===== config.mk =====
export PLATFORM = ihp-sg13g2
export DESIGN_NAME = mult_8u_x_8s_flat
export DESIGN_NICKNAME = d
export VERILOG_FILES = /design/src/rtl/mult_8u_x_8s_pkg.sv /design/src/rtl/mult_8u_x_8s_if.sv /design/src/rtl/mult_8u_x_8s_csa_row.sv /design/src/rtl/mult_8u_x_8s.sv /design/src/flat_wrapper.sv
export SDC_FILE = /design/constraint.sdc
export NUM_CORES = 1
export LEC_CHECK = 0
export ABC_CLOCK_PERIOD_IN_PS = 5630
export BUFFER_PORTS_ARGS = -buffer_cell sg13g2_buf_2
export CORE_MARGIN = 24
export CORE_UTILIZATION = 30
export DETAILED_ROUTE_END_ITERATION = 12
export GPL_ROUTABILITY_DRIVEN = 0
export PLACE_DENSITY = 0.48
export SYNTH_ARGS = -nofsm -noshare
export SYNTH_HDL_FRONTEND = slang
export SYNTH_SLANG_ARGS = --single-unit

===== constraint.sdc =====
create_clock -name clk -period 5.63 [get_ports clk]
set_input_delay 0.2815 -clock clk [delete_from_list [all_inputs] [get_ports clk]]
set_output_delay 0.2815 -clock clk [all_outputs]
set_load 0.02 [all_outputs]

===== src/rtl/mult_8u_x_8s_pkg.sv =====
// Shared widths for the 8u x 8s multiplier slice.
package mult_8u_x_8s_pkg;
  localparam int N1_W  = 8;
  localparam int N2_W  = 8;
  localparam int RES_W = 16;
endpackage


===== src/rtl/mult_8u_x_8s_if.sv =====
// Operand/result bundle between the multiplier and its driver.
interface mult_8u_x_8s_if;
  import mult_8u_x_8s_pkg::*;
  logic [N1_W-1:0]  n1;
  logic [N2_W-1:0]  n2;
  logic [RES_W-1:0] result;

  modport master (output n1, output n2, input result);
  modport slave  (input n1, input n2, output result);
endinterface


===== src/rtl/mult_8u_x_8s_csa_row.sv =====
// One 16-bit carry-save row: three vectors in, sum and left-shifted carry out.
module csa_row
  import mult_8u_x_8s_pkg::*;
(
  input  logic [RES_W-1:0] a,
  input  logic [RES_W-1:0] b,
  input  logic [RES_W-1:0] c,
  output logic [RES_W-1:0] sum,
  output logic [RES_W-1:0] carry
);
  assign sum = a ^ b ^ c;
  // Carry out of bit 15 falls off: everything is modulo 2^16.
  assign carry = {(a[RES_W-2:0] & b[RES_W-2:0]) |
                  (a[RES_W-2:0] & c[RES_W-2:0]) |
                  (b[RES_W-2:0] & c[RES_W-2:0]), 1'b0};
endmodule


===== src/rtl/mult_8u_x_8s.sv =====
// Two-stage 8u x 8s multiplier: operand register, then CSA-reduced product register.
module mult_8u_x_8s
  import mult_8u_x_8s_pkg::*;
(
  input  logic           clk,
  input  logic           reset,
  mult_8u_x_8s_if.slave  bus
);
  localparam int ROWS = N2_W;

  logic [N1_W-1:0]            n1_q;
  logic [N2_W-1:0]            n2_q;
  logic [RES_W-1:0]           result_q;
  logic [ROWS-1:0][RES_W-1:0] pp;
  logic [RES_W-1:0]           s [0:ROWS-2];
  logic [RES_W-1:0]           c [0:ROWS-2];
  logic [RES_W-1:0]           prod;
  logic [RES_W-1:0]           n1_ext;
  logic                       rc;

  always_ff @(posedge clk) begin
    if (reset) begin
      n1_q <= '0;
      n2_q <= '0;
    end else begin
      n1_q <= bus.n1;
      n2_q <= bus.n2;
    end
  end

  assign n1_ext = {{(RES_W-N1_W){1'b0}}, n1_q};

  // Rows 0..6 add n1 weighted by 2^i; row 7 carries weight -2^7, so it is negated.
  always_comb begin
    pp = '0;
    for (int i = 0; i < ROWS-1; i++)
      pp[i] = (n1_ext & {RES_W{n2_q[i]}}) << i;
    pp[ROWS-1] = n2_q[N2_W-1] ? (~(n1_ext << (ROWS-1)) + 1'b1) : '0;
  end

  assign s[0] = pp[0];
  assign c[0] = pp[1];

  for (genvar g = 0; g < ROWS-2; g++) begin : g_csa
    csa_row u_row (
      .a     (s[g]),
      .b     (c[g]),
      .c     (pp[g+2]),
      .sum   (s[g+1]),
      .carry (c[g+1])
    );
  end

  // Final ripple-carry adder merging the carry-save pair.
  always_comb begin
    prod = '0;
    rc   = 1'b0;
    for (int i = 0; i < RES_W; i++) begin
      prod[i] = s[ROWS-2][i] ^ c[ROWS-2][i] ^ rc;
      rc      = (s[ROWS-2][i] & c[ROWS-2][i]) | (s[ROWS-2][i] & rc) | (c[ROWS-2][i] & rc);
    end
  end

  always_ff @(posedge clk) begin
    if (reset) result_q <= '0;
    else       result_q <= prod;
  end

  assign bus.result = result_q;
endmodule


===== src/flat_wrapper.sv =====
// flat-port wrapper written by rule: the top's interface ports become plain ports
module mult_8u_x_8s_flat import mult_8u_x_8s_pkg::*;
  (clk, reset, bus_n1, bus_n2, bus_result);
  mult_8u_x_8s_if bus_i ();
  input  logic clk;
  input  logic reset;
  input wire logic [$bits(bus_i.n1)-1:0] bus_n1;
  input wire logic [$bits(bus_i.n2)-1:0] bus_n2;
  output wire logic [$bits(bus_i.result)-1:0] bus_result;
  assign bus_i.n1 = bus_n1;
  assign bus_i.n2 = bus_n2;
  assign bus_result = bus_i.result;
  mult_8u_x_8s u_core (.clk(clk), .reset(reset), .bus(bus_i));
endmodule

==> impl_summary.md, run 1 <==
Critical path
On the critical path the largest part of the delay comes from compound AO/OA/AOI/OAI gates. The element type at the critical path start is a register. The nature of the critical path endpoint is a register. The critical setup path kind is reg2reg.

The largest fanout of any net on the critical path is 8. The sum of buffers and inverters on the critical path is 2. Walking the worst path, the cells encountered are buf_1, buf_1, nand2_1, xor2_1, xnor2_1, a221oi_1, nand2_1, xor2_1, xnor2_1, mux2_1, a21oi_1, nand3_1, a221oi_1, o21ai_1, a21o_1, a22oi_1, a21oi_1, nor2_1, mux2_1. The largest stage delay on the critical path is 0.26 ns. For the worst setup path, the data arrival time is about 3.5 ns. The required time at the endpoint of the critical path is 5.69 ns. The slowest library cell on the worst path is sg13g2_xor2_1.

Power
The analysis attributes to net switching a power of 0.165 mW. In this run the power density over the cells is ~90 nW/um^2. The combinational group share of total power is roughly 22%. The share of total power dissipated in sequential elements is about half. The maximum vdd ir drop is between 1 and 1.5 mV. Cell internal power was estimated by the tool at approximately 0.5 mW.

The clock network fraction of total power is between 20% and 30%. The leakage component of the power is slightly below 1000 nW. Net switching is 24.6% of the power.

STA
Setup repair after global routing left no endpoint under its margin. The final worst-path cycle share is between 60% and 70%. Measured against its own limit, the worst slew margin works out to a little under nine tenths. The smallest clock period supported by the final layout is computed as approximately 3.4 ns. Adding up every negative setup slack in the final design gives 0 ns. The number of max-fanout violations in the final report is 0. Timing would allow up to a little under 0.3 GHz. The final setup skew is approximately 0.0050 ns. The worst-margin pin slew is around 0.37 ns. The final max-slew violation count is 0. Setup violations remaining at the end of the flow were counted as 0. The number of failing hold endpoints at the final stage was 0. On the final layout, the worst hold slack is ~0.25 ns.

Clock tree
In this run the post-CTS setup repair buffer count came out at 0. The H-tree was split into 3 levels. The clock sink count is 32. The clock slew at the register clock pins of the worst setup and hold paths is about 0.03 ns. Clock latency on the worst-skew pair, taken at its later pin, is 0.18 ns.

TritonCTS built the clock tree. The tree is rooted in a sg13g2_buf_8. The number of hold buffers added after cts is 0. Post-CTS repair changed the size of 0 cells.

The buffer depth of the longest clock path is 2. The number of clock buffers added by TritonCTS is 9.

Logic synthesis
By area, the combinational part of the netlist is dominated by simple AND/OR/NAND/NOR gates. The synthesized area divided by synthesized cell count is around 12 sq um. Summed over its instances, the top area cell type makes up between 20% and 30% of the synthesized netlist area. The synthesized netlist occupies a cell area of slightly above 7000 sq um. The distinct cell type count after synthesis is 33. The cell count after synthesis is between 500 and 600. The largest total area in the synthesized netlist belongs to sg13g2_dfrbpq_1.

The synthesized flop and latch total is 32. The commonest register cell after synthesis is sg13g2_dfrbpq_1. The synthesized-area fraction occupied by xor and xnor cells is 15.5%. Among all cell types in the netlist, the one instantiated most often is sg13g2_nand2_1.

The proportion of synthesized area in mux cells is roughly 2.3%. The compound-gate portion of the synthesized area is between 10% and 20%. The commonest cells after synthesis are sg13g2_nand2_1 (73), sg13g2_xnor2_1 (54), sg13g2_nor2_1 (46).

In the post-synthesis netlist, the biggest area contributors are sg13g2_dfrbpq_1 (22%), sg13g2_xnor2_1 (11%), sg13g2_nand2_1 (7.5%). For this run, the number of Yosys warnings is 1. Summing the areas of all and, or, nand and nor instances in the mapped netlist gives around 33% of the synthesized area. Of the synthesized area, sequential elements account for 22.1%.

Global route
The via count of the first global-routing pass is roughly 4000. The wire length of the first global-routing pass is 22.6 mm. The global-route usage over all layers is roughly 4.6%. The number of antenna violations at the first check in global routing is 0.

The pin count of the biggest net entering global routing is 9. The overflow left after global routing is 0.

Routing
The post-detailed-route wirelength per cell is approximately 21 um. The post-detailed-route DRC marker count is 0. The number of violations reported at the end of detailed-routing iteration 0 is 177. The detailed-route vias per instance is 6.00.

The total via count after detailed routing is between 3000 and 4000. After detailed routing, the total wire length is about 14 mm. The first-pass iteration count of the detailed router is 4. In this run the remaining antenna-violating nets after routing total 0.

Run
The number of max-capacitance violations reported is 0.

Floorplanning
The die covers slightly above 40000 sq um. The top-level I/O count is 34. The tap cell count is 0. The number of cell rows is 40. Measured along the y axis, the die boundary spans 202 um.

From left edge to right edge, the die measures just over 200 um. The initial standard-cell utilization of the core is around 31%. The region available for standard cell placement spans between 20000 and 25000 sq um.

Hold path
The worst hold path belongs to the class in2reg.

Cells and area
The share of layout cells above drive strength 1 is approximately 7%. The relative area change from synthesis to final layout is 7.03%. The count of antenna diodes in the layout is 0. The fraction of the core area covered by cells at the end of the flow is between 30 and 40%. The post-layout net count is around 660.

The number of cells in the finished layout apart from fillers is approximately 640. After filler insertion, the fill cell instance count of the layout stands at around 1600.

Status
The flow ran to the end, and the final reports show no timing, DRC or antenna violations.

Placement
The count of input and output buffers is 33. The placed cell count is roughly 630. The detailed placement HPWL is between 10 and 15 mm.
[cell families after synthesis]
kind of cell	count (synthesis)
and+or+nand+nor	271
DFF	32
AOI/OAI and AO/OA	121
other	1
muxes	9
buffers and inverters	70
xor gates and xnor gates	76
[layout by cell type (no fill, tap or decap), types with 2 or more instances in the layout]
cell type	count
sg13g2_buf_2	33
sg13g2_a22oi_1	19
sg13g2_nand2_1	73
sg13g2_nor2_1	46
sg13g2_and2_1	21
sg13g2_inv_1	21
sg13g2_a21oi_1	37
sg13g2_xor2_1	22
sg13g2_buf_1	39
sg13g2_nor2b_1	24
sg13g2_a21oi_2	2
sg13g2_dfrbpq_1	32
sg13g2_a221oi_1	12
sg13g2_tiehi	32
sg13g2_nor4_1	2
sg13g2_nor3_1	16
sg13g2_nand3_1	17
sg13g2_or2_1	12
sg13g2_and4_1	4
sg13g2_or3_1	6
sg13g2_and3_1	5
sg13g2_a21o_1	13
sg13g2_nand2b_1	21
sg13g2_nand3b_1	4
sg13g2_xnor2_1	54
sg13g2_mux2_1	9
sg13g2_buf_8	9
sg13g2_nand4_1	16
sg13g2_o21ai_1	38
sg13g2_or4_1	3
[worst paths after layout]
path	slack, ns	cells after the start	to	from
hold reg to reg	0.42	3	u_core.bus.result[1]	u_core.n1_q[0]
setup / recovery	2.21	19	u_core.bus.result[12]	u_core.n2_q[1]
hold / removal	0.25	2	u_core.n2_q[1]	bus_n2[1]
setup reg to reg	2.21	19	u_core.bus.result[12]	u_core.n2_q[1]
[state kept, by name, summed over array words and instances, names as in the netlist]
register / flops
u_core.bus.result: 16
u_core.n1_q: 8
u_core.n2_q: 8
[area by class of cell]
| class | count | area (sq um) | area share, % |
|---|---|---|---|
| Multi-Input combinational cell | 477 | 4890 | 64.4 |
| Timing Repair Buffer | 72 | 582 | 7.66 |
| Inverter | 21 | 114 | 1.50 |
| Clock buffer | 9 | 212 | 2.79 |
| Tie cell | 32 | 232 | 3.06 |
| Sequential cell | 32 | 1570 | 20.6 |
[stage by stage]
stage / power [mW] / area (sq um) / setup slack, ns
6_report: 0.671 / 7600 / 2.21
5_1_grt: 0.710 / 7600 / 1.83
4_1_cts: 0.682 / 7600 / 2.20
3_5_place_dp: 0.484 / 7390 / 2.20
2_1_floorplan: 0.455 / 7330 / 2.87
3_3_place_gp: 0.482 / 7390 / 2.25
[power groups by stage]
stage	clock network [mW]	logic (mW)	registers [mW]
after floorplan	0	0.118	0.338
after global placement	0	0.147	0.335
after detailed placement	0	0.149	0.335
after CTS	0.200	0.149	0.333
after global routing	0.210	0.166	0.334
final	0.190	0.148	0.333
[layer usage]
metal   GRT usage (%)  wire length (um)  up-vias
Metal2           10.4              6830     1736
Metal5              0                 0        -
Metal3           8.02              6620       49
Metal4              0               181        0
Metal1              -                 -     2075
Note: power is estimated with default switching activity, not from simulation.
==> run 2: changes to the inputs <==
--- a/config.mk
+++ b/config.mk
@@ -5,13 +5,13 @@
 export SDC_FILE = /design/constraint.sdc
 export NUM_CORES = 1
 export LEC_CHECK = 0
-export ABC_CLOCK_PERIOD_IN_PS = 5630
+export ABC_CLOCK_PERIOD_IN_PS = 3050
 export BUFFER_PORTS_ARGS = -buffer_cell sg13g2_buf_2
 export CORE_MARGIN = 24
 export CORE_UTILIZATION = 30
 export DETAILED_ROUTE_END_ITERATION = 12
 export GPL_ROUTABILITY_DRIVEN = 0
-export PLACE_DENSITY = 0.48
+export PLACE_DENSITY = 0.49
 export SYNTH_ARGS = -nofsm -noshare
 export SYNTH_HDL_FRONTEND = slang
 export SYNTH_SLANG_ARGS = --single-unit
==> constraint.sdc (replaced) <==
create_clock -name clk -period 3.05 [get_ports clk]
set_input_delay 0.1525 -clock clk [delete_from_list [all_inputs] [get_ports clk]]
set_output_delay 0.1525 -clock clk [all_outputs]
set_load 0.02 [all_outputs]
==> run 2 against run 1 <==
Effect of this change: register-to-register slack lost 2.0 ns; final cell count increased by 9.2%; non-clock buffer count is 59 higher; utilization grew 2.4 points; hold slack worse by 0.16 ns; power rose by 88%; clock power up 82%; critical path depth is 2 higher; maximum frequency rose by 20%; die area unchanged; routed wire length grew 0.89%; critical endpoint is now u_core.bus.result[14]; largest power group unchanged; highest routed layer unchanged.
==> impl_summary.md, run 2 (synthesized netlist as in run 1, its figures left out) <==
Status
The run finished with clean final reports.

Floorplanning
The top-level I/O count is 34 (unchanged). The area enclosed by the die boundary was 40700 sq um (unchanged). The initial standard-cell utilization of the core was 30.6% (unchanged). The height of the die is 202 um (unchanged). The horizontal die dimension came to 202 um (unchanged). The area of the core region came to 23200 sq um (unchanged). The number of cell rows was 40 (unchanged).

The tap cell count is 0 (unchanged).

Run
The number of max-capacitance violations reported came to 0 (unchanged).

Clock tree
The clock sink count is 32 (unchanged). The clock tree from TritonCTS is built. The clock latency reported for the late side of the worst-skew pair is 0.18 ns (about the same). The clock buffer count from CTS is 9 (unchanged). The number of hold buffers added after cts was 0 (unchanged).

The buffer depth of the longest clock path is 2 (unchanged). The root buffer cell chosen for the clock tree is sg13g2_buf_8. The H-tree depth came to 3 (unchanged). The clock slew at the register clock pins of the worst setup and hold paths is 0.03 ns (about the same).

STA
The worst max-slew margin expressed relative to the limit is 85.5% (+0.11 points). The shortest clock period the worst path allows after layout was 2.85 ns (-0.572 ns). The final max-slew violation count was 0 (unchanged). The number of max-fanout violations in the final report is 0 (unchanged). The count of endpoints failing setup in the final report was 0 (unchanged). Setup repair after global routing could not meet its margin everywhere. The worst-margin pin slew is 0.363 ns (-0.00267 ns). The final setup skew is 0.00512 ns (+0.000146 ns). The number of failing hold endpoints at the final stage is 0 (unchanged). The maximum clock rate is 0.351 GHz (+20%).

The final worst-path cycle share is 93.3% (+33 points).

Cells and area
The post-layout net count is 722 (+8.9%). The most common cell after layout, fill and taps aside is sg13g2_buf_1. The count of antenna diodes in the layout came to 0 (unchanged). The number of cells in the finished layout apart from fillers is 702 (+9.2%). Relative to the synthesized area, the layout overhead comes to 14.7%. The share of layout cells above drive strength 1 came to 11.5% (+4.5 points). The fraction of the core area covered by cells at the end of the flow is 35.1% (+2.4 points). The flip-flop count of the largest register after layout came to 16 (unchanged). In the layout the commonest cells are sg13g2_buf_1 (81), sg13g2_nand2_1 (67), sg13g2_xnor2_1 (54).

Power
The maximum vdd ir drop was 4.28 mV (+270%). The switching power share of the total is 24.4% (-0.29 points). The net load switching power is 0.307 mW (+86%). The total power per unit cell area is 155 nW/um^2 (+75%).

The sequential share of power is 49.0% (-0.6 points). The leakage component of the power is 966 nW (-2.4%). The clock network fraction of total power is 27.3% (-1.0 points). The internal portion of total power was 0.953 mW (+89%). The combinational group share of total power is 23.7% (+1.6 points).

Critical path
The endpoint arrival time on the critical path came to 2.91 ns (-0.57 ns). The required time at the endpoint of the critical path is 3.11 ns (-2.58 ns). STA classifies the critical path startpoint as a register. The nature of the critical path endpoint is a register. The slowest library cell on the worst path is sg13g2_or4_1. The largest fanout of any net on the critical path is 6 (-2). The largest stage delay on the critical path is 0.27 ns (about the same). Walking the worst path, the cells encountered are nand4_1, buf_1, buf_2, a21oi_1, a221oi_1, buf_2, xor2_1, and2_1, a21o_1, or4_1, nand4_1, nand4_1, xnor2_1, a21oi_1, o21ai_1, a21o_1, a22oi_1, buf_2, o21ai_1, nor2_1, a21o_1.

The worst setup path is of the reg2reg kind.

Routing
The wire length after detailed routing is 13.7 mm (+0.89%). The post-detailed-route DRC marker count came to 0 (unchanged). The first-pass iteration count of the detailed router is 4 (unchanged). The number of violations reported at the end of detailed-routing iteration 0 is 173 (-2.3%). The total via count after detailed routing came to 4033 (+4.5%). The detailed-route vias per instance came to 5.75 (-4.3%). The post-detailed-route wirelength per cell came to 19.6 um (-7.6%). The count of nets left with antenna violations after detail routing is 0 (unchanged).

Global route
The overflow left after global routing is 0 (unchanged). The wire length of the first global-routing pass is 22.2 mm (-2.1%). The via count of the first global-routing pass is 3909 (-1.5%). The global-route usage over all layers is 4.42% (-0.14 points). The number of antenna violations at the first check in global routing is 0 (unchanged). The pin count of the biggest net entering global routing is 9 (unchanged).

Placement
The placed cell count was 660 (+4.1%). The detailed placement HPWL is 11.0 mm (+0.17%). The count of input and output buffers came to 33 (unchanged).

Hold path
The worst hold path belongs to the class in2reg.
[run 2: cell count changes in the layout (fill, tap and decap cells not counted), moves of 3 or more]
cell | previous run | this run
sg13g2_a21oi_1 | 37 | 34
sg13g2_a21oi_2 | 2 | 5
sg13g2_buf_1 | 39 | 81
sg13g2_buf_2 | 33 | 48
sg13g2_dfrbpq_1 | 32 | 25
sg13g2_dfrbpq_2 | 0 | 7
sg13g2_nand2_1 | 73 | 67
sg13g2_nand2_2 | 0 | 6
[run 2: timing repair]
action / 4_1_cts / 5_1_grt
resized for setup: 0 / 27
setup endpoints to repair: 0 / 4
setup buffers: 0 / 33
hold endpoints to repair: 0 / 0
[run 2: cell type report]
class	instances	area, sq um
fill	1598	15100
inverter	21	114
tie	32	232
sequential	32	1580
timing repair buffer	131	1070
multi-input combinational	477	4940
clock buffer	9	212
[run 2: path summary, 6_finish.rpt]
kind	start	to	slack, ns	cells after the start
worst max register to register	u_core.n2_q[1]	u_core.bus.result[14]	0.20	21
worst max-delay path	u_core.n2_q[1]	u_core.bus.result[14]	0.20	21
worst min-delay path	reset	u_core.n2_q[7]	0.1	2
worst min register to register	u_core.n1_q[0]	u_core.bus.result[1]	0.40	3
[run 2: per-layer routing]
layer / track usage (%) / share of wire, % / wire [um] / vias up
Metal4: 0 / 3.0 / 410 / 0
Metal3: 7.51 / 45 / 6240 / 67
Metal5: 0 / 0 / 0 / -
Metal1: - / - / - / 2200
Metal2: 10.5 / 52 / 7100 / 1766
[run 2: worst max-delay path: cells and delay by family, from the launching register on]
| kind | cells | cell delay, ns |
|---|---|---|
| buf+inv | 4 | 0.42 |
| simple gates | 6 | 0.80 |
| xor+xnor | 2 | 0.26 |
| compound gates | 9 | 1.03 |
| flops | 1 | 0.22 |
[run 2: per-stage QoR]
stage | hold slack, ns | power [mW] | setup WS (ns) | cell area, sq um | TNS [ns]
CTS | 0.0883 | 1.26 | 0.00777 | 7830 | 0
floorplan | 0.243 | 0.841 | 0.295 | 7330 | 0
finish | 0.0970 | 1.26 | 0.204 | 8150 | 0
global route | 0.0836 | 1.33 | -0.0606 | 8150 | -0.135
global placement | 0.272 | 0.899 | 0.0855 | 7610 | 0
detailed placement | 0.282 | 0.904 | 0.0210 | 7610 | 0
[run 2: power groups by stage]
stage | registers (mW) | logic, mW | clock network (mW)
finish | 0.618 | 0.299 | 0.345
global route | 0.621 | 0.335 | 0.378
CTS | 0.616 | 0.284 | 0.359
detailed placement | 0.620 | 0.284 | 0
global placement | 0.620 | 0.279 | 0
floorplan | 0.623 | 0.217 | 0
==> run 3: changes to the inputs <==
--- a/config.mk
+++ b/config.mk
@@ -7,11 +7,14 @@
 export LEC_CHECK = 0
 export ABC_CLOCK_PERIOD_IN_PS = 3050
 export BUFFER_PORTS_ARGS = -buffer_cell sg13g2_buf_2
+export CELL_PAD_IN_SITES_DETAIL_PLACEMENT = 1
+export CELL_PAD_IN_SITES_GLOBAL_PLACEMENT = 1
 export CORE_MARGIN = 24
 export CORE_UTILIZATION = 30
 export DETAILED_ROUTE_END_ITERATION = 12
 export GPL_ROUTABILITY_DRIVEN = 0
-export PLACE_DENSITY = 0.49
+export PLACE_DENSITY = 0.6
 export SYNTH_ARGS = -nofsm -noshare
 export SYNTH_HDL_FRONTEND = slang
+export SYNTH_HIERARCHICAL = 1
 export SYNTH_SLANG_ARGS = --single-unit
==> run 3 against run 2 <==
Effect of this change: register-to-register slack worse by 0.47 ns; the flow now finishes with violations (setup timing); final area rose by 47%; hold slack improved by 0.023 ns.
==> impl_summary.md, run 3 <==
Global route
The global-route usage over all layers is 4.91% (+0.49 points). The wire length of the first global-routing pass is 29.2 mm (+32%). The pin count of the biggest net entering global routing is 9 (unchanged). The overflow left after global routing is 0 (unchanged).

The number of antenna violations at the first check in global routing is 0 (unchanged). The via count of the first global-routing pass is 5248 (+34%).

Critical path
The critical setup path kind is reg2reg. STA classifies the critical path endpoint as a register. The endpoint arrival time on the critical path is 3.36 ns (+0.45 ns).

The largest stage delay on the critical path is 0.20 ns (-0.07 ns). The element type at the critical path start is a register. In this run the critical register-to-register path is captured at u_core/bus.result[15]. The largest fanout of any net on the critical path is 3 (-3).

By instance count, the cell type seen most on the critical path is sg13g2_xnor2_1. The kind of cell adding the most delay to the critical path is XOR/XNOR gates. The required time at the endpoint of the critical path is 3.10 ns (about the same). The minimum setup slack among reg-to-reg paths is -0.27 ns (-0.47 ns). The slowest library cell on the worst path is sg13g2_dfrbpq_2. The sum of buffers and inverters on the critical path is 5 (+1).

The worst register-to-register path begins at u_core/n2_q[2]. The cell depth of the worst flop-to-flop path was 27 (+29%).

Floorplanning
The area enclosed by the die boundary is 48900 sq um (+20%). The number of cell rows is 45 (+13%). The height of the die is 221 um (+9.6%). The horizontal die dimension came to 221 um (+9.6%). The area of the core region is 29400 sq um (+27%). The initial standard-cell utilization of the core is 30.6% (+0.039 points). The tap cell count was 0 (unchanged). The top-level I/O count came to 34 (unchanged).

Cells and area
The post-layout net count is 1135 (+57%). The share of layout cells above drive strength 1 was 7.98% (-3.6 points). The final-layout fill cell count came to 2325 (+45%).

In the layout the commonest cells are sg13g2_xnor2_1 (214), sg13g2_nor2_1 (196), sg13g2_tielo (170). Leaving out fill and tap cells, the most frequent cell in the layout is sg13g2_xnor2_1. The count of antenna diodes in the layout is 0 (unchanged). The register cell area after layout is 1580 sq um (-0.23%). The flip-flop count of the largest register after layout is 16 (unchanged).

The multi-input gate area in the final layout is 7360 sq um (+49%). Relative to the synthesized area, the layout overhead comes to 33.3%.

STA
The final max-slew violation count is 0 (unchanged). The post-route worst hold slack is 0.120 ns (+0.0225 ns). Setup repair after global routing could not meet its margin everywhere.

The worst max-slew margin expressed relative to the limit is 88.0% (+2.5 points). The shortest clock period the worst path allows after layout came to 3.32 ns (+0.472 ns). The worst-margin pin slew was 0.301 ns (-0.0623 ns). The number of max-fanout violations in the final report is 0 (unchanged). The count of endpoints failing setup in the final report was 6 (+6). The final worst-path cycle share is 109% (+15 points). The aggregate negative setup slack came to -1.04 ns (-1.04 ns). The maximum clock rate is 0.301 GHz (-14%).

The number of failing hold endpoints at the final stage is 0 (unchanged). The worst setup margin is -0.268 ns (-0.472 ns). The final setup skew is 0.00642 ns (+0.00130 ns).

Power
The total power per unit cell area is 272 nW/um^2 (+76%). The overall power after layout is 3.26 mW (+160%). The maximum vdd ir drop is 4.69 mV (+9.4%). The leakage component of the power is 1010 nW (+4.6%).

Clock tree
The clock latency reported for the late side of the worst-skew pair is 0.18 ns (about the same). The H-tree depth was 3 (unchanged). The clock sink count is 32 (unchanged). The tree is rooted in a sg13g2_buf_8.

The clock slew at the register clock pins of the worst setup and hold paths is 0.03 ns (about the same). The clock buffer count from CTS is 9 (unchanged). The clock tree from TritonCTS is built. The buffer depth of the longest clock path came to 2 (unchanged).

Routing
The total via count after detailed routing was 4946 (+23%). The count of nets left with antenna violations after detail routing was 0 (unchanged). The post-detailed-route wirelength per cell is 15.2 um (-22%). The wire length after detailed routing is 17.0 mm (+23%).

The number of violations reported at the end of detailed-routing iteration 0 came to 120 (-31%). The detailed-route vias per instance is 4.44 (-23%). The first-pass iteration count of the detailed router was 4 (unchanged).

The post-detailed-route DRC marker count is 0 (unchanged).

Run
The number of max-capacitance violations reported is 0 (unchanged).

Logic synthesis
The biggest area consumer among synthesized cells is sg13g2_xnor2_1. The commonest register cell after synthesis is sg13g2_dfrbpq_1. The post-synthesis simple-gate area fraction is 33.0% (-0.41 points).

The yosys synthesis warning count is 10 (+9). The synthesized area divided by synthesized cell count was 11.9 sq um (-2.6%). The synthesized flop and latch total was 32 (unchanged). The cell area after synthesis is 9000 sq um (+27%). The area share of the largest cell type after synthesis is 34.5% (+12 points). By area the synthesized netlist is led by sg13g2_xnor2_1 (35%), sg13g2_dfrbpq_1 (17%), sg13g2_nor2_1 (17%).

The sequential-to-total area share from yosys stat came to 17.4% (-4.7 points). Ranked by instance count, the synthesized netlist is headed by sg13g2_xnor2_1 (214), sg13g2_nor2_1 (205), sg13g2_a21oi_1 (100). The synthesized-area fraction occupied by xor and xnor cells was 35.6% (+20 points). The proportion of synthesized area in mux cells came to 0% (-2.3 points). The cell with the most instances after synthesis is sg13g2_xnor2_1. The combinational family with the most area after synthesis is XOR/XNOR gates. The cell count after synthesis came to 755 (+30%). The compound-gate portion of the synthesized area is 12.0% (-5.7 points). The distinct cell type count after synthesis is 28 (-15%).

Status
The run finished, with violations left. The checks that failed: setup timing.

Hold path
The worst hold path terminates at u_core/n2_q[7]. The cell depth of the worst min-delay path came to 2 (unchanged). The class of the most critical hold timing path is in2reg.

The source of the worst hold timing path is bus_n2[7].

Placement
The detailed placement HPWL is 14.1 mm (+28%). The count of input and output buffers is 33 (unchanged).
-- run 3: cell types whose count changed after synthesis, moves of 19 or more --
cell | previous run | this run
sg13g2_xnor2_1 | 54 | 214
sg13g2_nor2_1 | 46 | 205
sg13g2_a21oi_1 | 37 | 100
sg13g2_nand2_1 | 73 | 14
sg13g2_and2_1 | 21 | 67
sg13g2_o21ai_1 | 38 | 7
sg13g2_a22oi_1 | 19 | 0
-- run 3: metal layers --
metal   share of wire, %  wire length [um]  vias up  global-route usage, %
Metal5                 0                 0        -                      0
Metal4              0.74               126        0                  0.163
Metal3                38              6540       26                   7.25
Metal2                61             10300     1947                   12.8
Metal1                 -                 -     2973                      -
-- run 3: cells by family (layout without fill, tap and decap cells) --
kind of cell,count (synthesis),after routing
AO/OA/AOI/OAI,115,115
flip-flops,32,32
buffers and inverters,17,183
AND/OR/NAND/NOR,362,362
other,8,202
XOR/XNOR,221,221
-- run 3: through the flow --
stage          utilization, %  instance area [sq um]  setup WS [ns]  cells
2_1_floorplan               -                  10500         -0.217    949
3_3_place_gp             38.6                  11300         -0.138   1066
3_5_place_dp             38.6                  11300         -0.255   1066
4_1_cts                  40.4                  11900         -0.161   1110
5_1_grt                  40.8                  12000         -0.543   1115
6_report                 40.8                  12000         -0.268   1115
-- run 3: where the power goes --
| part | switching [mW] | internal (mW) |
|---|---|---|
| Clock | 0.134 | 0.216 |
| Combinational | 1.17 | 0.996 |
| Sequential | 0.0192 | 0.724 |
| Total | 1.32 | 1.94 |
-- run 3: what timing repair did --
item / 4_1_cts / 5_1_grt
pin swaps: 28 / 55
resized for setup: 23 / 18
hold endpoints to repair: 0 / 0
cloned: 0 / 0
setup endpoints to repair: 5 / 8
setup buffers: 35 / 13
hold buffers: 0 / 0
-- run 3: how the worst max path moves through the flow --
| stage | startpoint | end | slack [ns] | depth (start not counted) |
|---|---|---|---|---|
| final | u_core/n2_q[2] | u_core/bus.result[15] | -0.27 | 27 |
| after global routing | u_core/n1_q[5] | u_core/bus.result[15] | -0.54 | 24 |
| after CTS | u_core/n2_q[2] | u_core/bus.result[14] | -0.16 | 28 |
| after detailed placement | u_core/n2_q[2] | u_core/bus.result[15] | -0.25 | 24 |
| after global placement | u_core/n2_q[2] | u_core/bus.result[15] | -0.14 | 23 |
| after floorplan | u_core/n1_q[7] | u_core/bus.result[15] | -0.22 | 24 |
-- run 3: final cells by class --
cell class,instances,area share [%]
Multi-Input combinational cell,698,61.4
Clock buffer,9,1.77
Sequential cell,32,13.1
Timing Repair Buffer,171,11.3
Inverter,3,0.136
Tie cell,202,12.2
